File: src/rtl/ysyx_22050598_pkg.sv
// Shared types for the memory arbiter: FSM states, requester owner, access size codes.
package ysyx_22050598_pkg;

  typedef enum logic [1:0] {StIdle, StReq, StWait, StResp} state_e;

  typedef enum logic {OwnIf, OwnLs} owner_e;

  localparam logic [1:0] SIZE_B = 2'b00;
  localparam logic [1:0] SIZE_H = 2'b01;
  localparam logic [1:0] SIZE_W = 2'b10;
  localparam logic [1:0] SIZE_D = 2'b11;

  localparam logic [7:0] IF_LEN = 8'd4;

  function automatic logic [7:0] size_bytes(input logic [1:0] size);
    logic [7:0] bytes;
    unique case (size)
      SIZE_B:  bytes = 8'd1;
      SIZE_H:  bytes = 8'd2;
      SIZE_W:  bytes = 8'd4;
      default: bytes = 8'd8;
    endcase
    return bytes;
  endfunction

endpackage

File: src/rtl/ysyx_22050598_mem_timer.sv
// Request timeout counter; only exists when YSYX_22050598_MEM_TIMEOUT_EN is defined.
`ifdef YSYX_22050598_MEM_TIMEOUT_EN
module ysyx_22050598_mem_timer #(
  parameter int unsigned TIMEOUT = 255
) (
  input  logic clk,
  input  logic rst_n,
  input  logic clr_i,
  input  logic inc_i,
  output logic expired_o
);

  localparam int unsigned CntW = $clog2(TIMEOUT + 1);

  logic [CntW-1:0] cnt_q;

  // Fires on the last counting cycle so the response lands TIMEOUT edges after accept.
  assign expired_o = inc_i && (cnt_q == CntW'(TIMEOUT - 1));

  always_ff @(posedge clk or negedge rst_n) begin
    if (!rst_n) begin
      cnt_q <= '0;
    end else if (clr_i) begin
      cnt_q <= '0;
    end else if (inc_i && !expired_o) begin
      cnt_q <= cnt_q + 1'b1;
    end
  end

endmodule
`endif

File: src/rtl/ysyx_22050598_mem_arbiter.sv
// Two-requester (fetch, load/store) single-outstanding memory arbiter, load/store wins ties.
// Optional request timeout enabled by YSYX_22050598_MEM_TIMEOUT_EN.
module ysyx_22050598_mem_arbiter
  import ysyx_22050598_pkg::*;
#(
  parameter int unsigned TIMEOUT = 255
) (
  input  logic        clk,
  input  logic        rst_n,

  input  logic        if_req_valid_i,
  output logic        if_req_ready_o,
  input  logic [63:0] if_addr_i,
  output logic        if_rsp_valid_o,
  output logic [63:0] if_rdata_o,
  output logic        if_rsp_err_o,

  input  logic        ls_req_valid_i,
  output logic        ls_req_ready_o,
  input  logic        ls_wen_i,
  input  logic [63:0] ls_addr_i,
  input  logic [63:0] ls_wdata_i,
  input  logic [1:0]  ls_type_i,
  output logic        ls_rsp_valid_o,
  output logic [63:0] ls_rdata_o,
  output logic        ls_rsp_err_o,

  output logic        mem_valid_o,
  input  logic        mem_ready_i,
  output logic        mem_wen_o,
  output logic [63:0] mem_addr_o,
  output logic [63:0] mem_wdata_o,
  output logic [7:0]  mem_len_o,
  input  logic        mem_rvalid_i,
  input  logic [63:0] mem_rdata_i
);

  state_e      state_q;
  owner_e      owner_q;
  logic [63:0] addr_q;
  logic [63:0] wdata_q;
  logic [63:0] rdata_q;
  logic        wen_q;
  logic [7:0]  len_q;

  logic ls_grant;
  logic if_grant;

  assign ls_grant = (state_q == StIdle) && ls_req_valid_i;
  assign if_grant = (state_q == StIdle) && if_req_valid_i && !ls_req_valid_i;

  // Gated by rst_n so nothing is advertised while the block is held in reset.
  assign ls_req_ready_o = ls_grant && rst_n;
  assign if_req_ready_o = if_grant && rst_n;

`ifdef YSYX_22050598_MEM_TIMEOUT_EN
  logic err_q;
  logic timeout_hit;

  ysyx_22050598_mem_timer #(
    .TIMEOUT (TIMEOUT)
  ) u_timer (
    .clk       (clk),
    .rst_n     (rst_n),
    .clr_i     (ls_grant || if_grant),
    .inc_i     ((state_q == StReq) || (state_q == StWait)),
    .expired_o (timeout_hit)
  );
`endif

  always_ff @(posedge clk or negedge rst_n) begin
    if (!rst_n) begin
      state_q <= StIdle;
      owner_q <= OwnIf;
      addr_q  <= '0;
      wdata_q <= '0;
      rdata_q <= '0;
      wen_q   <= 1'b0;
      len_q   <= '0;
`ifdef YSYX_22050598_MEM_TIMEOUT_EN
      err_q   <= 1'b0;
`endif
    end else begin
      unique case (state_q)
        StIdle: begin
          if (ls_grant) begin
            owner_q <= OwnLs;
            addr_q  <= ls_addr_i;
            wdata_q <= ls_wdata_i;
            wen_q   <= ls_wen_i;
            len_q   <= size_bytes(ls_type_i);
            rdata_q <= '0;
`ifdef YSYX_22050598_MEM_TIMEOUT_EN
            err_q   <= 1'b0;
`endif
            state_q <= StReq;
          end else if (if_grant) begin
            owner_q <= OwnIf;
            addr_q  <= if_addr_i;
            wdata_q <= '0;
            wen_q   <= 1'b0;
            len_q   <= IF_LEN;
            rdata_q <= '0;
`ifdef YSYX_22050598_MEM_TIMEOUT_EN
            err_q   <= 1'b0;
`endif
            state_q <= StReq;
          end
        end
        StReq: begin
          if (mem_ready_i && mem_rvalid_i) begin
            rdata_q <= wen_q ? '0 : mem_rdata_i;
            state_q <= StResp;
          end else if (mem_ready_i) begin
            state_q <= StWait;
`ifdef YSYX_22050598_MEM_TIMEOUT_EN
          end else if (timeout_hit) begin
            err_q   <= 1'b1;
            state_q <= StResp;
`endif
          end
        end
        StWait: begin
          if (mem_rvalid_i) begin
            rdata_q <= wen_q ? '0 : mem_rdata_i;
            state_q <= StResp;
`ifdef YSYX_22050598_MEM_TIMEOUT_EN
          end else if (timeout_hit) begin
            err_q   <= 1'b1;
            state_q <= StResp;
`endif
          end
        end
        StResp: begin
          state_q <= StIdle;
        end
        default: begin
          state_q <= StIdle;
        end
      endcase
    end
  end

  assign mem_valid_o = (state_q == StReq);
  assign mem_wen_o   = mem_valid_o && wen_q;
  assign mem_addr_o  = mem_valid_o ? addr_q  : '0;
  assign mem_wdata_o = mem_valid_o ? wdata_q : '0;
  assign mem_len_o   = mem_valid_o ? len_q   : '0;

  assign if_rsp_valid_o = (state_q == StResp) && (owner_q == OwnIf);
  assign ls_rsp_valid_o = (state_q == StResp) && (owner_q == OwnLs);
  assign if_rdata_o     = if_rsp_valid_o ? rdata_q : '0;
  assign ls_rdata_o     = ls_rsp_valid_o ? rdata_q : '0;

`ifdef YSYX_22050598_MEM_TIMEOUT_EN
  assign if_rsp_err_o = if_rsp_valid_o && err_q;
  assign ls_rsp_err_o = ls_rsp_valid_o && err_q;
`else
  assign if_rsp_err_o = 1'b0;
  assign ls_rsp_err_o = 1'b0;
`endif

endmodule

File: config.mk
export PLATFORM = ihp-sg13g2
export DESIGN_NAME = ysyx_22050598_mem_arbiter
export DESIGN_NICKNAME = d
export VERILOG_FILES = /design/src/rtl/ysyx_22050598_pkg.sv /design/src/rtl/ysyx_22050598_mem_timer.sv /design/src/rtl/ysyx_22050598_mem_arbiter.sv
export SDC_FILE = /design/constraint.sdc
export NUM_CORES = 1
export LEC_CHECK = 0
export ABC_AREA = 1
export BUFFER_PORTS_ARGS = -buffer_cell sg13g2_buf_2
export CAP_MARGIN = 20
export CORE_ASPECT_RATIO = 0.5
export CORE_MARGIN = 18
export CORE_UTILIZATION = 54
export DETAILED_ROUTE_END_ITERATION = 12
export PLACE_DENSITY_LB_ADDON = 0.2
export SETUP_SLACK_MARGIN = 0.1
export SYNTH_ARGS = -nofsm -noshare
export SYNTH_HDL_FRONTEND = slang
export SYNTH_SLANG_ARGS = --single-unit
File: constraint.sdc
create_clock -name clk -period 2.01 [get_ports clk]
set_input_delay 0.402 -clock clk [delete_from_list [all_inputs] [get_ports clk]]
set_output_delay 0.402 -clock clk [all_outputs]
set_load 0.03 [all_outputs]
==> results.ini, run 1 <==
[global_route]
antenna_found_initial = 0
grt_usage_pct = 12.5
grt_max_degree = 17
grt_pass1_wl_mm = 77.6
grt-ovfl-total = 0
grt_pass1_vias = 10900

[critical_path]
path_depth = 7
crit_chain = inv_1 -> nor2_2 -> inv_2 -> buf_2 -> buf_1 -> nor2b_1 -> buf_2
worstSetupEndpointType = output port
cp_data_arrival_time_ns = 1.33
worstSetupPathType = flop to output port
worst-path-buf-inv = 5
startpoint_type = flop
critPathRequiredTime_ns = 1.61
cp_slowest_cell = dfrbpq_2
worst-path-max-fanout = 8
crit_family = buffers and inverters
reg2reg_depth = 10
critPathMostFrequentCell = buf_2
slowest_delay_ns = 0.22

[routing]
via_count = 11000
drt-metal2-wl_mm = 33.0
first_pass_iters = 5
wl_mm = 53.2
routed_via_density = 5.17
drt_iter0_drc = 697
wl_per_cell_um = 25.0
top_layer = Metal4
dr_wl_metal3_mm = 18.2
route.detailed.drc = 0
wl_metal4_mm = 2.06
antenna_left = 0

[layout]
layout_common_cells = buf_2 (546), nand2_1 (293), inv_1 (213), dfrbpq_1 (198), nor2b_1 (194)
n_antenna_cell = 0
fillers = 1780
nNetsFinal = 2391
utilization_pct = 74.1
drive_above_1_share_pct = 33.2
syn2layout_area_growth_pct = 32.9
stdcell_area_sq_um = 26700
final_common_cell = buf_2

[synth]
netlist.area_leader.share_pct = 48.7
postSynthCellCount = 1444
yosysTopAreaCell = dfrbpq_1
yosysSeqAreaShare_pct = 48.7
yosysUniqueCellTypes = 21
synthesis.area_sq_um = 20100
yosys_warnings = 1
synth-seq-cells = 200
synth_area_per_cell_sq_um = 13.9
yosys-top-cells-area = dfrbpq_1 (49%), nand2_1 (11%), nor2b_1 (8.7%)

[timing]
skew_ns = 0.00639
tns_ns = 0
setup_viol = 0
rsz0062_at_grt = false
tightest_slew_ns = 0.328
fmax_mhz = 577
maxSlewHeadroom_pct = 86.9
hold-worst-slack_ns = 0.207
fin_crit_sh_pct = 86.3
finalCriticalPeriod_ns = 1.73
slew_viol_final = 0
drv_fanout = 1
hold_viol_final = 0

[floorplanning]
placementRows = 35
fp.dieW_um = 309
dieArea_sq_um = 53300
ios = 537
start_util_pct = 55.8
well_tap_count = 0
die_y_um = 173
core-area_sq_um = 36100

[clock_tree]
postCtsHoldBufs = 0
cts_root_buf = buf_8
cts_max_path_buffers = 3
clkLatencyLatePin_ns = 0.37
path_clk_slew_ns = 0.03
htree_levels = 5
cts-buffers-inserted = 49
cts_tree = built
clock_sinks = 200

[power_and_ir_drop]
seqPwrFrac_pct = 44.2
comb_power_share_pct = 36.2
p_leak_nw = 761
power_frac_clock_pct = 19.5
powerDensity_nw_per_um2 = 687
power_mw = 18.4
vdd_drop_max_mv = 23.1
switching_share_pct = 32.1
p_sw_mw = 5.90
internal_power_mw = 12.5

[min_path]
hold_class = input port to flop
holdPathStages = 3

[status]
status = finished, violations left
violations = max-fanout violations

[placed_design]
placed_cell_area_sq_um = 25100
port_buffers = 530
place_congestion = 0.575
hpwlAfterDp_mm = 44.6

[job]
maxCapViolations = 0

==> metrics by stage <==
stage               std cells  worst slack (ns)
finish                   2132             0.276
global route             2132             0.154
detailed placement       2073             0.295
floorplan                1449             0.504
global placement         2072             0.449
CTS                      2130             0.120
==> power by group through the flow <==
stage               logic [mW]  clock network [mW]  registers (mW)
floorplan                 4.96                   0            8.00
global placement          6.48                   0            8.14
detailed placement        6.60                   0            8.16
CTS                       6.64                3.61            8.13
global route              7.35                3.79            8.24
finish                    6.66                3.59            8.13
==> cell usage after synthesis, drive strengths merged <==
cell type  number
nor2b         194
dfrbpq        200
tielo           1
nand3           6
buf            99
nand2         392
xor2            1
nand4           1
nand2b          1
a21oi          67
nor2          138
inv           209
o21ai         134
nand3b          1
==> what timing repair did <==
item / CTS / global route
endpoints found under the setup margin: 7 / 154
setup buffers: 0 / 2
gates resized for setup: 1 / 15
==> area by class of cell <==
| class | instances | area, sq um | share of cell area, % |
|---|---|---|---|
| sequential | 200 | 9800 | 36.6 |
| multi-input combinational | 935 | 7900 | 29.5 |
| timing repair buffer | 725 | 6310 | 23.6 |
| clock buffer | 49 | 1500 | 5.62 |
| inverter | 209 | 1140 | 4.28 |
| clock inverter | 8 | 43.5 | 0.163 |
| tie | 6 | 43.5 | 0.163 |
==> path summary, 6_finish.rpt <==
path,from,to,slack (ns)
min in group asynchronous,rst_n,rdata_q[45]$_DFFE_PN0P_,0.29
worst max-delay path,state_q[0]$_DFFE_PN0P_,mem_addr_o[34],0.28
worst min register to register,wdata_q[39]$_DFFE_PN0P_,wdata_q[39]$_DFFE_PN0P_,0.29
worst min-delay path,ls_wdata_i[25],wdata_q[25]$_DFFE_PN0P_,0.21
worst max register to register,state_q[1]$_DFFE_PN0P_,addr_q[57]$_DFFE_PN0P_,0.47
max in group asynchronous,rst_n,wdata_q[33]$_DFFE_PN0P_,0.92
==> metal layers <==
layer   vias to the layer above  GRT usage [%]
Metal1                     5834              -
Metal2                     4918           36.4
Metal3                      269           15.9
Metal4                        0          0.140
Metal5                        -              0
==> logic make-up (layout without fill, tap and decap cells) <==
| family | Yosys count | after routing | share of synthesized area [%] |
|---|---|---|---|
| simple gates | 733 | 733 | 30.1 |
| xor+xnor | 1 | 1 | 0.0721 |
| other cells | 1 | 6 | 0.0361 |
| buf+inv | 308 | 991 | 12.1 |
| compound gates | 201 | 201 | 9.06 |
| flops | 200 | 200 | 48.7 |
==> tightest hold or removal path, cell delays in order <==
cell	delay, ns
buf_2	0.06
inv_1	0.03
o21ai_1	0.05
==> registers in the layout, summed over array words and instances (netlist names) <==
name and cells:
len_q 4, wen_q 1, wdata_q 64, owner_q 1
state_q 2, addr_q 64, rdata_q 64
Note: power is estimated with default switching activity, not from simulation.
==> run 2, diff against run 1 <==
--- a/config.mk
+++ b/config.mk
@@ -8,9 +8,8 @@
 export ABC_AREA = 1
 export BUFFER_PORTS_ARGS = -buffer_cell sg13g2_buf_2
 export CAP_MARGIN = 20
-export CORE_ASPECT_RATIO = 0.5
 export CORE_MARGIN = 18
-export CORE_UTILIZATION = 54
+export CORE_UTILIZATION = 45
 export DETAILED_ROUTE_END_ITERATION = 12
 export PLACE_DENSITY_LB_ADDON = 0.2
 export SETUP_SLACK_MARGIN = 0.1
==> constraint.sdc (replaced) <==
create_clock -name clk -period 1.4 [get_ports clk]
set_input_delay 0.28 -clock clk [delete_from_list [all_inputs] [get_ports clk]]
set_output_delay 0.28 -clock clk [all_outputs]
set_load 0.03 [all_outputs]
==> run 2 against run 1 <==
The run ends with max-fanout violations, negative setup slack unresolved. Core utilization is 1.0 points higher. Register-to-register slack got worse by 0.59 ns. Worst setup slack lost 0.41 ns. Flip-flop and latch count stayed put. Worst hold slack worse by 0.13 ns. Non-clock buffer count is 76 higher. Count of clock-buffer cells in the layout unchanged. Clock power up 45%. Global-route usage increased by 0.091 points. Design area grew 23%. Via count rose by 11%. Critical path type unchanged. Critical endpoint is now if_rdata_o[8].
==> results.ini, run 2 (synthesized netlist as in run 1, its figures left out) <==
[floorplanning]
well_tap_count = 0  ; unchanged
die_y_um = 247  ; +43%
ios = 537  ; unchanged
fp.dieW_um = 247  ; -20%
core-area_sq_um = 43900  ; +22%
placementRows = 55  ; +57%
dieArea_sq_um = 61200  ; +15%
start_util_pct = 45.8  ; -10 points

[clock_tree]
cts_max_path_buffers = 3  ; unchanged
clock_sinks = 200  ; unchanged
cts_tree = built
clkLatencyLatePin_ns = 0.38  ; about the same
postCtsHoldBufs = 0  ; unchanged
cts_root_buf = buf_8
htree_levels = 5  ; unchanged
cts-buffers-inserted = 49  ; unchanged
path_clk_slew_ns = 0.03  ; about the same

[timing]
fin_crit_sh_pct = 110
maxSlewHeadroom_pct = 89.8  ; +2.9 points
hold-worst-slack_ns = 0.0724  ; -0.135 ns
tightest_slew_ns = 0.255  ; -0.0729 ns
setup_ws_ns = -0.137  ; -0.412 ns
tns_ns = -20.60  ; -20.60 ns
drv_fanout = 1  ; unchanged
skew_ns = 0.00438  ; -0.00200 ns
fmax_mhz = 651
rsz0062_at_grt = true
hold_viol_final = 0  ; unchanged
setup_viol = 321  ; +321
slew_viol_final = 0  ; unchanged
finalCriticalPeriod_ns = 1.54

[routing]
wl_mm = 66.3  ; +25%
antenna_left = 0  ; unchanged
route.detailed.drc = 0  ; unchanged
routed_via_density = 5.53  ; +7.0%
drt_iter0_drc = 780  ; +12%
via_count = 12200  ; +11%
first_pass_iters = 7  ; +2
wl_per_cell_um = 30.0  ; +20%

[global_route]
grt_max_degree = 17  ; unchanged
antenna_found_initial = 0  ; unchanged
grt_pass1_vias = 11900  ; +9.5%
grt-ovfl-total = 0  ; unchanged
grt_pass1_wl_mm = 88.3  ; +14%
grt_usage_pct = 12.6  ; +0.091 points

[placed_design]
hpwlAfterDp_mm = 46.1  ; +3.4%
placed_cell_area_sq_um = 25400  ; +1.2%
place_congestion = 0.602  ; +4.8%
dp_worst_setup_slack_ns = 0.0599  ; -0.235 ns
port_buffers = 530  ; unchanged

[critical_path]
r2r_end = rdata_q[16]$_DFFE_PN0P_
reg2reg_depth = 16  ; +6
cp_data_arrival_time_ns = 1.26  ; -0.07 ns
worst-r2r-setup-slack_ns = -0.12  ; -0.59 ns
timing.rr.start = state_q[0]$_DFFE_PN0P_
cp_slowest_cell = dfrbpq_2
worstSetupPathType = flop to output port
crit_family = buffers and inverters
worst-path-buf-inv = 4  ; -1
crit_chain = nand2_2 -> nor2_2 -> inv_4 -> buf_16 -> buf_16 -> nor2_2 -> buf_8
slowest_delay_ns = 0.20  ; -0.02 ns
worstSetupEndpointType = output port
critPathRequiredTime_ns = 1.12  ; -0.49 ns
worst-path-max-fanout = 7  ; -1
startpoint_type = flop

[power_and_ir_drop]
comb_power_share_pct = 47.9  ; +12 points
internal_power_mw = 22.3  ; +79%
p_leak_nw = 1090  ; +43%
power_mw = 32.6  ; +78%
p_sw_mw = 10.3  ; +75%
switching_share_pct = 31.6  ; -0.51 points
seqPwrFrac_pct = 36.1  ; -8.1 points
powerDensity_nw_per_um2 = 989  ; +44%
vdd_drop_max_mv = 15.4  ; -33%
power_frac_clock_pct = 16.0  ; -3.5 points

[job]
maxCapViolations = 0  ; unchanged

[min_path]
hold_end = wen_q$_DFFE_PN0P_
hp-start = ls_wen_i
holdPathStages = 3  ; unchanged
hold_class = input port to flop

[layout]
largestRegisters = addr_q (64), rdata_q (64), wdata_q (64)
drive_above_1_share_pct = 48.0  ; +15 points
stdcell_area_sq_um = 33000  ; +23%
syn2layout_area_growth_pct = 64.0
layout_common_cells = buf_2 (391), nand2_1 (251), buf_8 (251), inv_1 (211), dfrbpq_1 (198)
n_antenna_cell = 0  ; unchanged
final_common_cell = buf_2
nNetsFinal = 2467  ; +3.2%

[status]
violations = max-fanout violations, negative setup slack
status = finished, violations left

## run 2: stage by stage
| step | util, % | cells |
|---|---|---|
| after global placement | 57.9 | 2083 |
| after detailed placement | 58.0 | 2084 |
| after CTS | 69.6 | 2178 |
| after global routing | 75.2 | 2208 |
| after floorplan | - | 1449 |
| final | 75.2 | 2208 |
## run 2: layout make-up
type	count	area (sq um)
clock inverter	8	43.5
inverter	209	1160
multi-input combinational	935	8720
sequential	200	9800
tie	6	43.5
timing repair buffer	801	11700
clock buffer	49	1500
fill	1792	10900
## run 2: per-layer routing
layer | up-vias | GRT usage (%) | routed length [um]
Metal5 | - | 0 | 15
Metal4 | 2 | 0.867 | 3760
Metal3 | 435 | 19.2 | 26800
Metal2 | 5779 | 31.7 | 35800
Metal1 | 5999 | - | -
## run 2: power groups by stage
stage          Sequential [mW]  Clock (mW)  Combinational [mW]
6_report                  11.8        5.22                15.6
5_1_grt                   11.9        5.50                16.6
4_1_cts                   11.7        5.21                12.6
3_5_place_dp              11.8           0                9.73
3_3_place_gp              11.8           0                9.55
2_1_floorplan             11.5           0                7.12
## run 2: worst max-delay path by stage
stage / start / to / slack [ns] / cells past startpoint
6_report: state_q[0]$_DFFE_PN0P_ / if_rdata_o[8] / -0.14 / 7
5_1_grt: state_q[0]$_DFFE_PN0P_ / if_rdata_o[8] / -0.24 / 7
4_1_cts: state_q[0]$_DFFE_PN0P_ / mem_addr_o[16] / -0.12 / 7
3_5_place_dp: state_q[0]$_DFFE_PN0P_ / mem_wdata_o[22] / 0.06 / 7
3_3_place_gp: state_q[0]$_DFFE_PN0P_ / mem_addr_o[56] / 0.11 / 7
2_1_floorplan: state_q[1]$_DFFE_PN0P_ / if_rdata_o[10] / 0.02 / 6
## run 2: worst reg2reg max path, stage delays in order, from the launching register on
cell and delay (ns):
dfrbpq_2 0.20, nand2_2 0.06, buf_1 0.08, buf_1 0.08, buf_2 0.08, buf_1 0.06
buf_2 0.07, buf_2 0.07, inv_2 0.03, a21oi_2 0.07, nand3_1 0.14, buf_2 0.12
buf_8 0.09, buf_8 0.08, buf_16 0.07, nand2_2 0.04, nand2_2 0.07
## run 2: timing repair
item,CTS,global route
gates resized for setup,503,326
endpoints found under the setup margin,266,462
hold endpoints to repair,0,0
pin swaps,13,50
setup buffers,37,30
gates cloned,0,0
==> run 3, diff against run 2 <==
--- a/config.mk
+++ b/config.mk
@@ -12,7 +12,9 @@
 export CORE_UTILIZATION = 45
 export DETAILED_ROUTE_END_ITERATION = 12
 export PLACE_DENSITY_LB_ADDON = 0.2
+export RECOVER_POWER = 100
 export SETUP_SLACK_MARGIN = 0.1
 export SYNTH_ARGS = -nofsm -noshare
 export SYNTH_HDL_FRONTEND = slang
+export SYNTH_HIERARCHICAL = 1
 export SYNTH_SLANG_ARGS = --single-unit
==> run 3 against run 2 <==
The flow still finishes with violations (max-fanout violations, negative setup slack). Wire length hardly changed. Register-to-register slack barely moved. Via count increased by 0.24%. Critical path type unchanged. Largest cell class unchanged.
==> results.ini, run 3 <==
[clock_tree]
cts-buffers-inserted = 49  ; unchanged
path_clk_slew_ns = 0.03  ; about the same
cts_root_buf = buf_8
postCtsHoldBufs = 0  ; unchanged
clkLatencyLatePin_ns = 0.38  ; about the same
htree_levels = 5  ; unchanged
clock_sinks = 200  ; unchanged
cts_tree = built
cts_max_path_buffers = 3  ; unchanged

[timing]
maxSlewHeadroom_pct = 89.8  ; about the same
setup_viol = 322  ; +0.31%
tightest_slew_ns = 0.256  ; +0.0000408 ns
drv_fanout = 1  ; unchanged
fin_crit_sh_pct = 110  ; -0.18 points
hold_viol_final = 0  ; unchanged
finalCriticalPeriod_ns = 1.53  ; -0.00254 ns
rsz0062_at_grt = true
fmax_mhz = 652  ; +0.17%
skew_ns = 0.00465  ; +0.000264 ns
setup_ws_ns = -0.134  ; +0.00254 ns
slew_viol_final = 0  ; unchanged

[layout]
largestRegisters = addr_q (64), rdata_q (64), wdata_q (64)
nNetsFinal = 2467  ; unchanged
stdcell_area_sq_um = 32900  ; -0.23%
syn2layout_area_growth_pct = 63.6
fillers = 1802  ; +0.56%
n_antenna_cell = 0  ; unchanged
multi_input_area_sq_um = 8720  ; unchanged
ff_latch_area_sq_um = 9800  ; unchanged
drive_above_1_share_pct = 47.4  ; -0.63 points
final_common_cell = buf_2
layout_common_cells = buf_2 (381), nand2_1 (251), buf_8 (248), inv_1 (211), dfrbpq_1 (198)
utilization_pct = 75.0  ; -0.17 points

[routing]
drt_iter0_drc = 775  ; -0.64%
drt-metal2-wl_mm = 35.8  ; +0.11%
dr_wl_metal3_mm = 26.8  ; about the same
wl_mm = 66.3  ; about the same
route.detailed.drc = 0  ; unchanged
wl_metal4_mm = 3.69  ; -1.8%
antenna_left = 0  ; unchanged
wl_per_cell_um = 30.0  ; about the same
routed_via_density = 5.55  ; +0.24%
via_count = 12200  ; +0.24%
first_pass_iters = 7  ; unchanged

[floorplanning]
well_tap_count = 0  ; unchanged
dieArea_sq_um = 61200  ; unchanged
die_y_um = 247  ; unchanged
fp.dieW_um = 247  ; unchanged
start_util_pct = 45.8  ; unchanged
ios = 537  ; unchanged
core-area_sq_um = 43900  ; unchanged
placementRows = 55  ; unchanged

[power_and_ir_drop]
powerDensity_nw_per_um2 = 991  ; +0.18%
p_leak_nw = 1090  ; +0.15%
vdd_drop_max_mv = 15.4  ; about the same

[synth]
synth_area_per_cell_sq_um = 13.9  ; unchanged
synth_common_cells = nand2_1 (293), inv_1 (207), dfrbpq_1 (200), nor2b_1 (194), nor2_1 (137)
yosys_warnings = 3  ; +2
synthesis.area_sq_um = 20100  ; unchanged
synth-seq-cells = 200  ; unchanged
yosysTopAreaCell = dfrbpq_1
synth-main-ff-cell = dfrbpq_1
postSynthCellCount = 1444  ; unchanged
yosysSeqAreaShare_pct = 48.7  ; unchanged
yosysMostFrequentCell = nand2_1
netlist.area_leader.share_pct = 48.7  ; unchanged
yosysUniqueCellTypes = 21  ; unchanged
yosys-top-cells-area = dfrbpq_1 (49%), nand2_1 (11%), nor2b_1 (8.7%)

[critical_path]
worst-path-buf-inv = 4  ; unchanged
worst-path-max-fanout = 7  ; unchanged
worstSetupEndpointType = output port
crit_chain = nand2_2 -> nor2_2 -> inv_4 -> buf_16 -> buf_16 -> nor2_2 -> buf_8
slowest_delay_ns = 0.20  ; about the same
worstSetupPathType = flop to output port
cp_slowest_cell = dfrbpq_2
cp_data_arrival_time_ns = 1.25  ; about the same
critPathRequiredTime_ns = 1.12  ; about the same
crit_family = buffers and inverters
startpoint_type = flop

[placed_design]
port_buffers = 530  ; unchanged
placed_cell_area_sq_um = 25400  ; unchanged
dp_worst_setup_slack_ns = 0.0599  ; unchanged
hpwlAfterDp_mm = 46.1  ; unchanged
place_congestion = 0.602  ; unchanged

[global_route]
antenna_found_initial = 0  ; unchanged
grt_pass1_wl_mm = 88.3  ; unchanged
grt-ovfl-total = 0  ; unchanged
grt_pass1_vias = 11900  ; unchanged
grt_usage_pct = 12.6  ; unchanged
grt_max_degree = 17  ; unchanged

[status]
status = finished, violations left
violations = max-fanout violations, negative setup slack

[job]
maxCapViolations = 0  ; unchanged

[min_path]
hold_class = input port to flop

==> run 3: layout make-up <==
cell class                 count  area share [%]
timing repair buffer         801            35.4
sequential                   200            29.8
multi-input combinational    935            26.5
clock buffer                  49            4.57
inverter                     209            3.52
clock inverter                 8           0.132
tie                            6           0.132
==> run 3: kinds of logic (layout without fill, tap and decap cells) <==
group / after synthesis / in the layout / synth area share [%]
and+or+nand+nor: 733 / 733 / 30.1
buffers and inverters: 308 / 1067 / 12.1
AOI/OAI and AO/OA: 201 / 201 / 9.06
DFF: 200 / 200 / 48.7
other: 1 / 6 / 0.0361
xor gates and xnor gates: 1 / 1 / 0.0721
==> run 3: what timing repair did <==
action	4_1_cts	5_1_grt
cloned	0	0
pin swaps	13	50
resized for setup	503	326
endpoints found under the setup margin	266	462
setup buffers	37	30
==> run 3: report_power, final <==
part | total [mW] | switching [mW] | internal [mW]
logic | 15.6 | 7.67 | 7.95
registers | 11.8 | 0.838 | 11.0
clock network | 5.22 | 1.81 | 3.41
==> run 3: worst reg2reg max path: cells and delay by family (launching register included) <==
kind | cells | stage delay, ns
AND/OR/NAND/NOR | 4 | 0.31
AO/OA/AOI/OAI | 1 | 0.07
flip-flops | 1 | 0.20
buffers and inverters | 11 | 0.83
==> run 3: worst paths after layout <==
kind	from	to	slack, ns	cells past startpoint
max	state_q[0]$_DFFE_PN0P_	if_rdata_o[8]	-0.13	7
min	ls_wen_i	wen_q$_DFFE_PN0P_	0.07	3
max reg2reg	state_q[0]$_DFFE_PN0P_	rdata_q[16]$_DFFE_PN0P_	-0.12	16
min reg2reg	rdata_q[33]$_DFFE_PN0P_	rdata_q[33]$_DFFE_PN0P_	0.29	2
max in group asynchronous	rst_n	rdata_q[11]$_DFFE_PN0P_	0.11	5
min in group asynchronous	rst_n	wdata_q[56]$_DFFE_PN0P_	0.43	2
==> run 3: layer usage <==
layer | global-route usage [%] | part of all wire, % | vias up
Metal1 | - | - | 5997
Metal4 | 0.867 | 5.6 | 2
Metal2 | 31.7 | 54 | 5800
Metal3 | 19.2 | 40 | 445
Metal5 | 0 | 0.023 | -
==> run 3: per-stage QoR <==
step / setup TNS (ns) / instances / hold WS (ns) / power (mW)
after global routing: -49.80 / 2208 / 0.0411 / 34.0
final: -20.56 / 2208 / 0.0725 / 32.6
after detailed placement: 0 / 2084 / 0.280 / 21.5
after CTS: -21.86 / 2178 / 0.0519 / 29.5
after floorplan: 0 / 1449 / 0.266 / 18.6
after global placement: 0 / 2083 / 0.276 / 21.3
